[config.mk]
export PLATFORM = asap7
export DESIGN_NAME = seq_comparator_flat
export DESIGN_NICKNAME = d
export VERILOG_FILES = /design/src/rtl/seq_comparator_if.sv /design/src/rtl/seq_comparator.sv /design/src/flat_wrapper.sv
export SDC_FILE = /design/constraint.sdc
export NUM_CORES = 1
export LEC_CHECK = 0
export BUFFER_PORTS_ARGS = -buffer_cell BUFx2_ASAP7_75t_R
export CORE_ASPECT_RATIO = 1.5
export CORE_MARGIN = 1
export CORE_UTILIZATION = 60
export CORNER = TC
export CTS_CLUSTER_DIAMETER = 10
export DETAILED_ROUTE_END_ITERATION = 7
export GPL_TIMING_DRIVEN = 0
export PLACE_DENSITY = 0.95
export SLEW_MARGIN = 20
export SYNTH_ARGS = -nofsm -noshare
export SYNTH_HDL_FRONTEND = slang
export SYNTH_SLANG_ARGS = --single-unit
[constraint.sdc]
# times in ps, capacitances in fF
create_clock -name clk -period 591 [get_ports clk]
set_input_delay 0 -clock clk [delete_from_list [all_inputs] [get_ports clk]]
set_output_delay 0 -clock clk [all_outputs]
set_load 1 [all_outputs]
[src/rtl/seq_comparator_if.sv]
// rtl/seq_comparator_if.sv - request/result bundle for the multi-cycle magnitude comparator
interface seq_comparator_if #(
    parameter int WIDTH = 32,
    parameter int CW    = 4
);
    logic             start;
    logic [WIDTH-1:0] a;
    logic [WIDTH-1:0] b;
    logic             signed_mode;
    logic             zero_mode;
    logic             busy;
    logic             done;
    logic             eq;
    logic             less;
    logic             upper;
    logic [CW-1:0]    cycles;

    modport master (
        output start, a, b, signed_mode, zero_mode,
        input  busy, done, eq, less, upper, cycles
    );

    modport slave (
        input  start, a, b, signed_mode, zero_mode,
        output busy, done, eq, less, upper, cycles
    );
endinterface

[src/rtl/seq_comparator.sv]
// rtl/seq_comparator.sv - MSB-first digit-serial magnitude comparator with start/busy/done handshake
module seq_comparator #(
    parameter int WIDTH      = 32,
    parameter int DIGIT      = 4,
    parameter int EARLY_EXIT = 1
) (
    input  logic             clk,
    input  logic             rst_n,
    seq_comparator_if.slave  bus
);
    localparam int NDIG = WIDTH / DIGIT;
    localparam int IW   = (NDIG > 1) ? $clog2(NDIG) : 1;
    localparam int CW   = $clog2(NDIG + 1);

    typedef enum logic {IDLE, SCAN} state_t;

    state_t           state_q, state_d;
    logic [WIDTH-1:0] op_a_q, op_a_d;
    logic [WIDTH-1:0] op_b_q, op_b_d;
    logic [IW-1:0]    idx_q, idx_d;
    logic             rec_lt_q, rec_lt_d;
    logic             rec_gt_q, rec_gt_d;
    logic             eq_q, eq_d;
    logic             less_q, less_d;
    logic             upper_q, upper_d;
    logic             done_q, done_d;
    logic [CW-1:0]    cycles_q, cycles_d;

    logic [DIGIT-1:0] dig_a, dig_b;
    logic             diff, first, new_lt, new_gt, fin;

    assign dig_a = op_a_q[(NDIG - 1 - int'(idx_q)) * DIGIT +: DIGIT];
    assign dig_b = op_b_q[(NDIG - 1 - int'(idx_q)) * DIGIT +: DIGIT];

    always_comb begin
        state_d  = state_q;
        op_a_d   = op_a_q;
        op_b_d   = op_b_q;
        idx_d    = idx_q;
        rec_lt_d = rec_lt_q;
        rec_gt_d = rec_gt_q;
        eq_d     = eq_q;
        less_d   = less_q;
        upper_d  = upper_q;
        cycles_d = cycles_q;
        done_d   = 1'b0;
        diff     = (dig_a != dig_b);
        first    = diff && !rec_lt_q && !rec_gt_q;
        new_lt   = rec_lt_q || (first && (dig_a < dig_b));
        new_gt   = rec_gt_q || (first && (dig_a > dig_b));
        fin      = ((EARLY_EXIT != 0) && diff) || (idx_q == IW'(NDIG - 1));

        case (state_q)
            IDLE: begin
                if (bus.start) begin
                    op_a_d = bus.a;
                    op_b_d = bus.zero_mode ? '0 : bus.b;
                    // Biasing the sign bit turns a two's-complement compare into an unsigned one.
                    if (bus.signed_mode) begin
                        op_a_d[WIDTH-1] = ~op_a_d[WIDTH-1];
                        op_b_d[WIDTH-1] = ~op_b_d[WIDTH-1];
                    end
                    eq_d     = 1'b0;
                    less_d   = 1'b0;
                    upper_d  = 1'b0;
                    rec_lt_d = 1'b0;
                    rec_gt_d = 1'b0;
                    idx_d    = '0;
                    state_d  = SCAN;
                end
            end
            SCAN: begin
                rec_lt_d = new_lt;
                rec_gt_d = new_gt;
                if (fin) begin
                    eq_d     = !new_lt && !new_gt;
                    less_d   = new_lt;
                    upper_d  = new_gt;
                    cycles_d = CW'(idx_q) + CW'(1);
                    done_d   = 1'b1;
                    state_d  = IDLE;
                end else begin
                    idx_d = idx_q + IW'(1);
                end
            end
            default: state_d = IDLE;
        endcase
    end

    always_ff @(posedge clk or negedge rst_n) begin
        if (!rst_n) begin
            state_q  <= IDLE;
            op_a_q   <= '0;
            op_b_q   <= '0;
            idx_q    <= '0;
            rec_lt_q <= 1'b0;
            rec_gt_q <= 1'b0;
            eq_q     <= 1'b0;
            less_q   <= 1'b0;
            upper_q  <= 1'b0;
            done_q   <= 1'b0;
            cycles_q <= '0;
        end else begin
            state_q  <= state_d;
            op_a_q   <= op_a_d;
            op_b_q   <= op_b_d;
            idx_q    <= idx_d;
            rec_lt_q <= rec_lt_d;
            rec_gt_q <= rec_gt_d;
            eq_q     <= eq_d;
            less_q   <= less_d;
            upper_q  <= upper_d;
            done_q   <= done_d;
            cycles_q <= cycles_d;
        end
    end

    assign bus.busy   = (state_q == SCAN);
    assign bus.done   = done_q;
    assign bus.eq     = eq_q;
    assign bus.less   = less_q;
    assign bus.upper  = upper_q;
    assign bus.cycles = cycles_q;
endmodule
[src/flat_wrapper.sv]
// flat-port wrapper written by rule: the top's interface ports become plain ports
module seq_comparator_flat 
#(
    parameter int WIDTH      = 32,
    parameter int DIGIT      = 4,
    parameter int EARLY_EXIT = 1
)
  (clk, rst_n, bus_start, bus_a, bus_b, bus_signed_mode, bus_zero_mode, bus_busy, bus_done, bus_eq, bus_less, bus_upper, bus_cycles);
  seq_comparator_if #(.WIDTH(WIDTH)) bus_i ();
  input  logic clk;
  input  logic rst_n;
  input wire logic [$bits(bus_i.start)-1:0] bus_start;
  input wire logic [$bits(bus_i.a)-1:0] bus_a;
  input wire logic [$bits(bus_i.b)-1:0] bus_b;
  input wire logic [$bits(bus_i.signed_mode)-1:0] bus_signed_mode;
  input wire logic [$bits(bus_i.zero_mode)-1:0] bus_zero_mode;
  output wire logic [$bits(bus_i.busy)-1:0] bus_busy;
  output wire logic [$bits(bus_i.done)-1:0] bus_done;
  output wire logic [$bits(bus_i.eq)-1:0] bus_eq;
  output wire logic [$bits(bus_i.less)-1:0] bus_less;
  output wire logic [$bits(bus_i.upper)-1:0] bus_upper;
  output wire logic [$bits(bus_i.cycles)-1:0] bus_cycles;
  assign bus_i.start = bus_start;
  assign bus_i.a = bus_a;
  assign bus_i.b = bus_b;
  assign bus_i.signed_mode = bus_signed_mode;
  assign bus_i.zero_mode = bus_zero_mode;
  assign bus_busy = bus_i.busy;
  assign bus_done = bus_i.done;
  assign bus_eq = bus_i.eq;
  assign bus_less = bus_i.less;
  assign bus_upper = bus_i.upper;
  assign bus_cycles = bus_i.cycles;
  seq_comparator #(.WIDTH(WIDTH), .DIGIT(DIGIT), .EARLY_EXIT(EARLY_EXIT)) u_core (.clk(clk), .rst_n(rst_n), .bus(bus_i));
endmodule
=== Yosys cells after proc, flatten, opt, wreduce, memory -nomap -nowiden ===
Cells that the tools add are included.

* Flip-flop bits (word level): 78
* Latch bits: 0
* Memory bits (writable): 0
* Bits in read-only memories: 0
* Bits of input ports: 69
* Output and inout port bits: 9
* Logic and storage cells: 62
* Memories: 0

* Add/sub/neg operators: 3
* Multipliers: 0
* Div/mod/pow operators: 0
* Magnitude comparators: 2
* Eq/ne operators: 5
* Shifts and indexed selects: 2
* Multiplexer cells: 20
* Bitwise operators: 3
* Reduce and logical (&&, ||, !) cells: 16

{| class="wikitable"
|+ Operators with widths
! operator !! number
|-
| $shiftx 32x6->4 || 2
|-
| $mux 32 || 1
|-
| $pmux 1 s2 || 6
|-
| $mux 1 || 10
|-
| $reduce_and 2->1 || 4
|-
| $mux 3 || 2
|-
| $ne 2x2->1 const B || 3
|-
| $pmux 3 s2 || 1
|-
| $logic_and 1x1->1 || 5
|-
| $add 3x1->4 const B || 1
|-
| $gt 4x4->1 || 1
|-
| $logic_not 1->1 || 4
|-
| $lt 4x4->1 || 1
|-
| $ne 4x4->1 || 1
|-
| $sub 3x3->4 const A || 1
|-
| $add 3x1->3 const B || 1
|-
| $eq 3x3->1 const B || 1
|-
| $logic_or 1x1->1 || 3
|-
| $not 1->1 || 3
|}

=== Longest topological paths before layout ===
Gate-level depths: netlist of run 1.

* Word-level depth: 11
* Depth in mapped cells: 12
* Gate-level depth less buffers: 10

=== Worst setup path before layout of run 1 ===
Ideal clock, no wire load.

* Kind: reg2reg
* Start point: register u_core.idx_q[1]
* End point: register u_core.eq_q, in the netlist u_core.bus.eq
* Setup time: 19.0 ps
* Arrival: 381.8 ps
* Data required time: 572.0 ps
* Slack: 190.2 ps
* Cell stages (with the launch flop): 12
* Buffers on the path: 1
* Clock period less this slack: 400.8 ps
* Path through: DFFASRHQNx1 -> INVx1 -> BUFx2 -> OA211x2 -> OR3x1 -> OA211x2 -> OR4x1 -> OR3x1 -> NAND2x2 -> INVx4 -> NOR3x1 -> AO31x2

* Word-level cells in the longest chain between the ends: 11
* Elaborated cells between the ends (all ways): 21
* Those cells by class: add/sub (1); order compare (2); eq/ne (3); shift (2); mux (2); reduce/logical (11)

{| class="wikitable"
|+ RTL lines
! what !! line !! source
|-
| from (decl) || seq_comparator.sv:20 || <nowiki>logic [IW-1:0] idx_q, idx_d;</nowiki>
|-
| from (signal assigned) || seq_comparator.sv:107 || <nowiki>idx_q <= idx_d;</nowiki>
|-
| parallel branches: the longest is 11 deep, another holds $sub 3x3->4 || -- ||
|-
| to (signal assigned) || seq_comparator.sv:110 || <nowiki>eq_q <= eq_d;</nowiki>
|-
| to (decl) || seq_comparator.sv:23 || <nowiki>logic eq_q, eq_d;</nowiki>
|}

Several ways; the timed one is not identified. The select of a mux whose other input is x is not followed.
A chain may end at the register's enable or synchronous reset.

=== Final worst setup path of run 1 ===
Same ends and word-level chain as after synthesis.

==> results.yml, run 1 <==
synthesis:
  yosysTopAreaCell: "DFFASRHQNx1"
  synthesis.area_sq_um: 61.5
  synth.area.top_cells: "DFFASRHQNx1 48%, AO21x1 9.2%, AND3x1 6.7%"
  synth_cells: 441
  synth.top_cell.area_share_pct: 48.1
  ys_seq_elements: 78
  synth_top_flop_cell: "DFFASRHQNx1"
  postSynthAreaPerCell_sq_um: 0.140
  yosysWarnings: 1
  synth_seq_area_share_pct: 48.1
  yosys.cell_types.count: 33
  synthArstFlopShare_pct: 100
critical_path:
  slowest_delay_ps: 80
  path_cells: "INVx1 > BUFx2 > OA211x2 > OR3x1 > OA211x2 > OR4x1 > OR3x1 > NAND2x2 > INVx4 > NOR3x1 > AO31x2"
  critical-path-top-delay-family: "simple AND/OR/NAND/NOR gates"
  cp.required_ps: 642
  slowest_stage: "DFFASRHQNx1"
  worstSetupStartpointType: "flip-flop"
  r2r_setup_slack_ps: 125
  endpoint_kind: "flip-flop"
  cp.arrival_ps: 517
  setup.worst_path.class: "flip-flop to flip-flop"
  worstPathMaxFanout: 10
  worst-path-buf-inv: 3
layout:
  nNetsFinal: 864
  antenna_cells: 0
  nFillCells: 285
  mostFrequentLayoutCells: "292 x BUFx2, 78 x DFFASRHQNx1, 78 x TIEHIx1"
  drive_above_1_share_pct: 47.3
  finalCoreUtilization_pct: 89.3
  syn2layout_area_growth_pct: 44.8
  final_common_cell: "BUFx2"
sta:
  hold_viol: 0
  grt_setup_unrepaired: "false"
  skew_ps: 5.80
  min_period_ps: 466
  fin_tns_setup_ps: 0
  relSlewSlack_pct: 64.6
  setup_ws_ps: 125
  final_min_period_over_clock_period_pct: 78.9
  max_freq_mhz: 2140
  drv_slew: 0
  final-setup-viol-count: 0
  max_slew.worst_pin.slew_ps: 113
cts:
  ctsHtreeMaxLevel: 3
  cts-root-buf: "BUFx4"
  cts_tree: "done"
  clock_latency_ps: 67
  clkTransAtPathRegs_ps: 24
  cts_sinks: 78
  cts.repair.resized: 0
  cts_made_buffers: 9
  clockBufferDepth: 2
placement:
  place_hpwl_um: 1030
  place.gp.congestion: 0.582
  portBuffers: 77
  dp_slack_ps: 153
power_and_ir_drop:
  swShare_pct: 40.3
  power_switching_mw: 0.323
  combPwrFrac_pct: 52.0
  leakagePower_nw: 64.4
  clockPowerShare_pct: 12.9
  pwr-share-seq_pct: 35.1
  vdd_drop_max_mv: 2.57
  power.density_nw_per_um2: 8990
  p_int_mw: 0.478
routing:
  routed_wl_um: 2150
  routed-wl-m3_um: 1140
  firstDrtPassIters: 4
  ant_nets: 0
  post_drt_via_cell_ratio: 7.23
  num_vias: 6437
  top_layer_used: "M6"
  remaining_drc_errors: 0
  wl_m2_um: 491
  wl_per_cell_um: 2.41
  route.m4.wl_um: 318
  detail_route.iter0.violations: 194
floorplan:
  die_width_um: 10.3
  core_sq_um: 99.7
  pin_count: 78
  die_y_um: 14.4
  die_area_sq_um: 148
  initial_core_util_pct: 61.7
  rows: 45
grt:
  grt_pass1_vias: 5619
  grt_first_pass_wirelength_um: 2790
  grt_max_degree: 79
  track_usage_pct: 14.9
  gr-total-overflow: 0
status:
  outcome: "finished clean"
job:
  drv_cap: 0
hold_path:
  min_path_type: "primary input to flip-flop"
-- flip-flops by register name, summed over array words and instances (netlist names) --
signal / cells
u_core.bus.upper: 1
u_core.idx_q: 3
u_core.bus.cycles: 4
u_core.bus.busy: 1
u_core.rec_lt_q: 1
u_core.bus.less: 1
u_core.rec_gt_q: 1
u_core.bus.eq: 1
u_core.op_a_q: 32
u_core.bus.done: 1
u_core.op_b_q: 32
-- worst register-to-register path: cells and delay by family, from the launching register on --
kind | cells | stage delay [ps]
flops | 1 | 80
simple gates | 5 | 169
buf+inv | 3 | 88
compound gates | 3 | 115
-- metrics by stage --
step                      cells  hold slack (ps)  area, sq um  total power, mW
final                       890             1.07         89.1            0.801
after global routing        890            0.461         89.1            0.810
after CTS                   843            -32.9         85.2            0.747
after detailed placement    685             25.3         73.1            0.620
after global placement      685             24.9         73.1            0.612
after floorplan             518            -21.2         64.9            0.563
-- cell usage after synthesis, types with 2 or more instances --
| master | instances |
|---|---|
| DFFASRHQNx1 | 78 |
| AO21x1 | 65 |
| INVx1 | 63 |
| AND3x1 | 47 |
| NAND2x1 | 37 |
| OA211x2 | 28 |
| BUFx2 | 26 |
| NOR2x1 | 23 |
| OA21x2 | 18 |
| AOI211x1 | 13 |
| OR3x1 | 10 |
| AND2x2 | 6 |
| OR4x1 | 3 |
| AO21x2 | 2 |
| BUFx3 | 2 |
| OAI21x1 | 2 |
| XOR2x2 | 2 |
-- routing by layer --
layer	GRT usage, %	vias to the layer above
M7	0	-
M3	34.0	900
M5	7.99	2
M2	26.3	3216
M1	-	2106
M6	0	0
M4	4.09	213
-- layout make-up --
class	count	area, sq um	share of cell area, %
flip-flops and latches	78	29.6	33.2
well taps	90	2.62	2.95
multi-input cells	266	26.4	29.7
clock buffers	14	1.49	1.67
clock inverters	2	0.190	0.213
inverters	65	2.90	3.26
plain buffers	31	2.60	2.91
tie cells	78	3.41	3.83
repair buffers	266	19.9	22.3
-- cells by family (layout without fill, tap and decap cells) --
family          after synthesis  in the layout  synth area share, %
compound gates              133            133                 23.3
xor+xnor                      3              3                0.782
fa+ha+maj                     1              1                0.213
buf+inv                      96            378                 8.93
flops                        78             78                 48.1
other cells                   1             78               0.0711
simple gates                129            129                 18.6
-- power groups by stage --
stage	Clock [mW]	Sequential [mW]	Combinational [mW]
final	0.103	0.281	0.417
after global routing	0.105	0.283	0.422
after CTS	0.0978	0.275	0.375
after detailed placement	0	0.279	0.341
after global placement	0	0.278	0.334
after floorplan	0	0.273	0.290
-- repair_timing --
action,4_1_cts,5_1_grt
setup buffers,0,0
hold buffers,142,45
endpoints found under the hold margin,142,71
-- final timing paths --
kind / from / to / cells after the start
setup / recovery: u_core.idx_q[1] / u_core.bus.eq / 11
hold / removal: bus_a[17] / u_core.op_a_q[17] / 5
hold reg to reg: u_core.bus.cycles[2] / u_core.bus.cycles[2] / 1
setup reg to reg: u_core.idx_q[1] / u_core.bus.eq / 11
min in group asynchronous: rst_n / u_core.op_b_q[5] / 6
max in group asynchronous: rst_n / u_core.op_a_q[17] / 7
No activity file was read; power rests on OpenSTA's default activity.
==> run 2: changes to the inputs <==
ABC_AREA = 1   (was default)
CORE_UTILIZATION = 58   (was 60)
PLACE_DENSITY = 0.94   (was 0.95)
clock period = 440 ps   (was 591 ps; I/O delays follow)
==> run 2 against run 1 <==
Net effect: the run now ends with hold timing unresolved; sequential power grew 42%; final cell count increased by 8.0%; cell area up 8.8%; critical path type unchanged.
==> results.yml, run 2 <==
cts:
  cts_made_buffers: 9
  clockBufferDepth: 2
  cts_post_setup_buffers_inserted: 0
  ctsHtreeMaxLevel: 3
  cts_sinks: 78
  cts_tree: "done"
  cts.repair.resized: 0
  cts-root-buf: "BUFx4"
  clock_latency_ps: 68
  clkTransAtPathRegs_ps: 26
layout:
  drive_above_1_share_pct: 38.4
  finalCoreUtilization_pct: 82.7
  syn2layout_area_growth_pct: 40.2
  design_area_sq_um: 96.9
  final_common_cell: "BUFx2"
  mostFrequentLayoutCells: "275 x BUFx2, 92 x NOR2x1, 78 x DFFASRHQNx1, 78 x TIEHIx1, 67 x AO21x1"
  antenna_cells: 0
  nNetsFinal: 927
synthesis:
  synthArstFlopShare_pct: 100
  postSynthAreaPerCell_sq_um: 0.136
  yosysWarnings: 1
  synth_cells: 508
  yosysMostFrequentCell: "NOR2x1"
  synth.top_cell.area_share_pct: 42.8
  synth_top_flop_cell: "DFFASRHQNx1"
  synth.area.top_cells: "DFFASRHQNx1 43%, NOR2x1 12%, AO21x1 8.5%"
  synth_seq_area_share_pct: 42.8
  synthesis.area_sq_um: 69.1
  ys_seq_elements: 78
  yosys.cell_types.count: 29
  yosysTopAreaCell: "DFFASRHQNx1"
  ys_top_cells_by_count: "92 x NOR2x1, 78 x DFFASRHQNx1, 67 x AO21x1"
routing:
  wl_per_cell_um: 2.20
  ant_nets: 0
  routed_wl_um: 2110
  detail_route.iter0.violations: 108
  num_vias: 6389
  remaining_drc_errors: 0
  post_drt_via_cell_ratio: 6.65
  firstDrtPassIters: 4
sta:
  final_min_period_over_clock_period_pct: 91.4
  holdWs_ps: -0.641
  grt_setup_unrepaired: "false"
  final-setup-viol-count: 0
  relSlewSlack_pct: 57.7
  hold_viol: 2
  max_freq_mhz: 2490
  fin_tns_setup_ps: 0
  min_period_ps: 402
  setup_ws_ps: 37.7
  drv_slew: 0
  max_slew.worst_pin.slew_ps: 135
  skew_ps: 6.17
power_and_ir_drop:
  vdd_drop_max_mv: 4.20
  power.density_nw_per_um2: 12500
  p_int_mw: 0.683
  combPwrFrac_pct: 54.2
  clockPowerShare_pct: 12.8
  pwr-share-seq_pct: 33.0
  power_switching_mw: 0.528
  leakagePower_nw: 71.9
  swShare_pct: 43.6
floorplan:
  die_area_sq_um: 168
  pin_count: 78
  core_sq_um: 117
  rows: 49
  initial_core_util_pct: 59.0
  die_width_um: 10.9
  die_y_um: 15.4
critical_path:
  worstPathMaxFanout: 10
  worstSetupStartpointType: "flip-flop"
  cp.required_ps: 487
  cp.arrival_ps: 450
  setup.worst_path.class: "flip-flop to flip-flop"
  endpoint_kind: "flip-flop"
  r2r_cells: 13
status:
  violations: "hold timing"
  outcome: "finished, violations left"
placement:
  place.gp.congestion: 0.587
  place_hpwl_um: 1110
  place_area_sq_um: 81.6
  portBuffers: 77
  dp_slack_ps: 57.1
grt:
  grt_first_pass_wirelength_um: 2950
  grt_pass1_vias: 6036
  track_usage_pct: 14.1
  gr-total-overflow: 0
  grt_max_degree: 29
hold_path:
  min_path_type: "primary input to flip-flop"
  holdPathStages: 5
job:
  drv_cap: 0
[run 2: changes by cell type in the layout (fill, tap and decap cells not counted), moves of 13 or more]
cell / previous run / this run
AOI211x1: 13 / 0
AOI21x1: 1 / 29
BUFx2: 292 / 275
NOR2x1: 23 / 92
OA211x2: 28 / 0
OA21x2: 18 / 0
OAI21x1: 2 / 47
[run 2: kinds of logic (layout without fill, tap and decap cells)]
kind of cell	Yosys count	count (layout)	synth area share, %
simple gates	178	178	23.6
flops	78	78	42.8
other cells	1	78	0.0633
xor+xnor	7	7	1.62
buf+inv	100	378	10.4
compound gates	144	144	21.5
[run 2: what timing repair did]
item | 4_1_cts | 5_1_grt
endpoints found under the setup margin | 0 | 0
hold endpoints to repair | 145 | 18
hold buffers | 156 | 27
[run 2: power groups by stage]
stage          registers, mW  logic [mW]  clock network [mW]
4_1_cts                0.390       0.618               0.150
6_report               0.399       0.656               0.155
3_5_place_dp           0.395       0.561                   0
2_1_floorplan          0.385       0.490                   0
5_1_grt                0.402       0.676               0.158
3_3_place_gp           0.393       0.545                   0
[run 2: path summary, 6_finish.rpt]
kind / slack (ps) / end / start
min in group asynchronous: 13 / u_core.op_a_q[5] / rst_n
hold reg to reg: 55 / u_core.bus.cycles[1] / u_core.bus.cycles[1]
max in group asynchronous: 336 / u_core.op_a_q[30] / rst_n
hold / removal: -0.6 / u_core.op_b_q[9] / bus_b[9]
setup reg to reg: 38 / u_core.idx_q[2] / u_core.idx_q[0]
setup / recovery: 38 / u_core.idx_q[2] / u_core.idx_q[0]
[run 2: layout make-up]
cell class / instances / area, sq um
repair buffers: 262 / 19.6
plain buffers: 33 / 4.11
clock buffers: 13 / 1.68
inverters: 67 / 3.11
tie cells: 78 / 3.41
flip-flops and latches: 78 / 29.6
fillers: 419 / 20.3
well taps: 98 / 2.86
multi-input cells: 329 / 32.3
clock inverters: 3 / 0.277
[run 2: worst max-delay path, cell delays in order (launching register included)]
cell         delay (ps)
DFFASRHQNx1          70
BUFx12f              26
BUFx4f               29
NOR2x1               21
OAI21x1              19
AOI21x1              21
NOR2x2               23
XNOR2x2              42
NAND2x1              20
NOR3x1               27
AOI21x1              19
BUFx6f               24
NOR2x2               16
OAI21x1              16
[run 2: metrics by stage]
step | std cells | total power [mW]
after detailed placement | 762 | 0.956
final | 961 | 1.21
after global routing | 961 | 1.24
after floorplan | 585 | 0.875
after global placement | 760 | 0.939
after CTS | 934 | 1.16
[run 2: routing by layer]
metal | vias to the layer above | GRT usage (%) | routed length (um)
M1 | 2241 | - | -
M2 | 3303 | 25.4 | 542
M3 | 712 | 33.5 | 1190
M4 | 131 | 3.31 | 260
M5 | 2 | 6.02 | 116
M6 | 0 | 0 | 0
M7 | - | 0 | 0
==> run 3: changes to the inputs <==
ABC_AREA = default   (was 1)
CORE_UTILIZATION = 57   (was 58)
==> run 3 against run 2 <==
Net effect: the run ends with setup timing unresolved; worst setup slack worse by 39 ps; clock-buffer cell count is 1 higher; register-to-register slack worse by 39 ps; worst hold slack better by 2.1 ps; utilization is 3.1 points higher; first-iteration DRC count is 59% higher; combinational power is 14% lower; global-route usage is 0.068 points higher; sequential share of layout area is 2.4 points higher; clock power is 6% lower; routed wire length is 5.7% lower; critical endpoint is now u_core.bus.eq; largest cell class is now sequential cells.
==> results.yml, run 3 (same netlist as run 1, synthesis figures left out) <==
cts:
  cts-root-buf: "BUFx4"
  ctsHtreeMaxLevel: 3
  clockBufferDepth: 2
  clock_latency_ps: 66
  cts_sinks: 78
  cts_made_buffers: 9
  clkTransAtPathRegs_ps: 24
  cts_tree: "done"
grt:
  grt_pass1_vias: 5514
  grt_first_pass_wirelength_um: 2710
  track_usage_pct: 14.2
  gr-total-overflow: 0
  grt_max_degree: 31
power_and_ir_drop:
  combPwrFrac_pct: 51.9
  swShare_pct: 38.5
  p_int_mw: 0.667
  vdd_drop_max_mv: 3.29
  clockPowerShare_pct: 13.5
  power_switching_mw: 0.418
  power.density_nw_per_um2: 12100
  leakagePower_nw: 65.8
  pwr-share-seq_pct: 34.6
layout:
  drive_above_1_share_pct: 47.6
  antenna_cells: 0
  nFillCells: 340
  finalCoreUtilization_pct: 85.8
  final_common_cell: "BUFx2"
  mostFrequentLayoutCells: "285 x BUFx2, 78 x DFFASRHQNx1, 78 x TIEHIx1"
  syn2layout_area_growth_pct: 46.0
  nNetsFinal: 868
routing:
  remaining_drc_errors: 0
  firstDrtPassIters: 6
  wl_per_cell_um: 2.22
  post_drt_via_cell_ratio: 6.95
  num_vias: 6231
  detail_route.iter0.violations: 172
  routed_wl_um: 1990
  ant_nets: 0
sta:
  final-setup-viol-count: 1
  holdWs_ps: 1.42
  max_freq_mhz: 2270
  final_min_period_over_clock_period_pct: 100
  relSlewSlack_pct: 65.7
  drv_slew: 0
  max_slew.worst_pin.slew_ps: 110
  setup_ws_ps: -1.13
  hold_viol: 0
  skew_ps: 5.16
  min_period_ps: 441
floorplan:
  die_area_sq_um: 154
  rows: 46
  die_y_um: 14.7
  initial_core_util_pct: 58.8
  core_sq_um: 105
  die_width_um: 10.5
  pin_count: 78
status:
  outcome: "finished, violations left"
  violations: "setup timing"
critical_path:
  setup.worst_path.class: "flip-flop to flip-flop"
  reg2reg_from: "u_core.idx_q[0]"
  cp.required_ps: 487
  r2r_cells: 11
  worstSetupStartpointType: "flip-flop"
  cp.arrival_ps: 488
  r2r_setup_slack_ps: -1
  worstPathMaxFanout: 10
  slowest_stage: "DFFASRHQNx1"
  r2r-end: "u_core.bus.eq"
  endpoint_kind: "flip-flop"
  path_cells: "BUFx6f > BUFx4f > OA211x2 > OR3x1 > OA211x2 > OR4x1 > OR3x1 > NAND2x2 > INVx4 > NOR3x1 > AO31x2"
  slowest_delay_ps: 74
hold_path:
  hold_path_end: "u_core.op_b_q[8]"
  worstHoldStart: "bus_b[8]"
  min_path_type: "primary input to flip-flop"
  holdPathStages: 5
placement:
  place.gp.congestion: 0.604
  place_hpwl_um: 1060
  portBuffers: 77
job:
  drv_cap: 0
## run 3: how the worst max path moves through the flow
stage                     to  slack, ps             from  cells past startpoint
5_1_grt        u_core.bus.eq         -5  u_core.idx_q[0]                     12
3_3_place_gp   u_core.bus.eq          3  u_core.idx_q[1]                     11
3_5_place_dp   u_core.bus.eq       0.07  u_core.idx_q[1]                     11
6_report       u_core.bus.eq         -1  u_core.idx_q[0]                     11
2_1_floorplan  u_core.bus.eq         39  u_core.idx_q[1]                     11
4_1_cts        u_core.bus.eq        0.7  u_core.idx_q[1]                     11
## run 3: power groups by stage
stage / clock network [mW] / registers (mW) / logic (mW)
3_5_place_dp: 0 / 0.376 / 0.459
6_report: 0.146 / 0.375 / 0.563
3_3_place_gp: 0 / 0.373 / 0.448
4_1_cts: 0.143 / 0.370 / 0.507
5_1_grt: 0.151 / 0.378 / 0.577
2_1_floorplan: 0 / 0.367 / 0.389
## run 3: metal layers
metal / vias to the layer above / GRT usage [%] / wire [um]
M4: 131 / 3.85 / 267
M5: 2 / 6.38 / 116
M2: 3229 / 25.4 / 494
M3: 753 / 33.0 / 1110
M7: - / 0 / 3
M1: 2114 / - / -
M6: 2 / 0 / 0
## run 3: what timing repair did
item,4_1_cts,5_1_grt
cloned,0,1
pin swaps,0,3
gates resized for setup,0,3
setup endpoints to repair,2,5
endpoints found under the hold margin,112,18
setup buffers,1,7
hold buffers,142,40
## run 3: area by class of cell
class | instances | area, sq um | area share (%)
clock buffers | 14 | 1.72 | 1.92
well taps | 92 | 2.68 | 2.99
repair buffers | 270 | 20.3 | 22.6
plain buffers | 31 | 2.64 | 2.94
clock inverters | 2 | 0.146 | 0.162
tie cells | 78 | 3.41 | 3.80
flip-flops and latches | 78 | 29.6 | 32.9
multi-input cells | 266 | 26.4 | 29.4
inverters | 65 | 2.92 | 3.25
## run 3: through the flow
step           instances  total power, mW  setup WS [ps]  TNS, ps  cell area, sq um
6_report             896             1.08          -1.13    -1.13              89.8
5_1_grt              896             1.11          -5.02    -7.81              89.8
4_1_cts              848             1.02          0.698        0              86.2
3_5_place_dp         689            0.835         0.0659        0              73.8
3_3_place_gp         687            0.821           3.26        0              73.2
2_1_floorplan        518            0.756           39.2        0              64.9
## run 3: worst max-delay path, delay by kind of cell, from the launching register on
| family | cells | cell delay (ps) |
|---|---|---|
| compound gates | 3 | 106 |
| buf+inv | 3 | 73 |
| flops | 1 | 74 |
| simple gates | 5 | 165 |
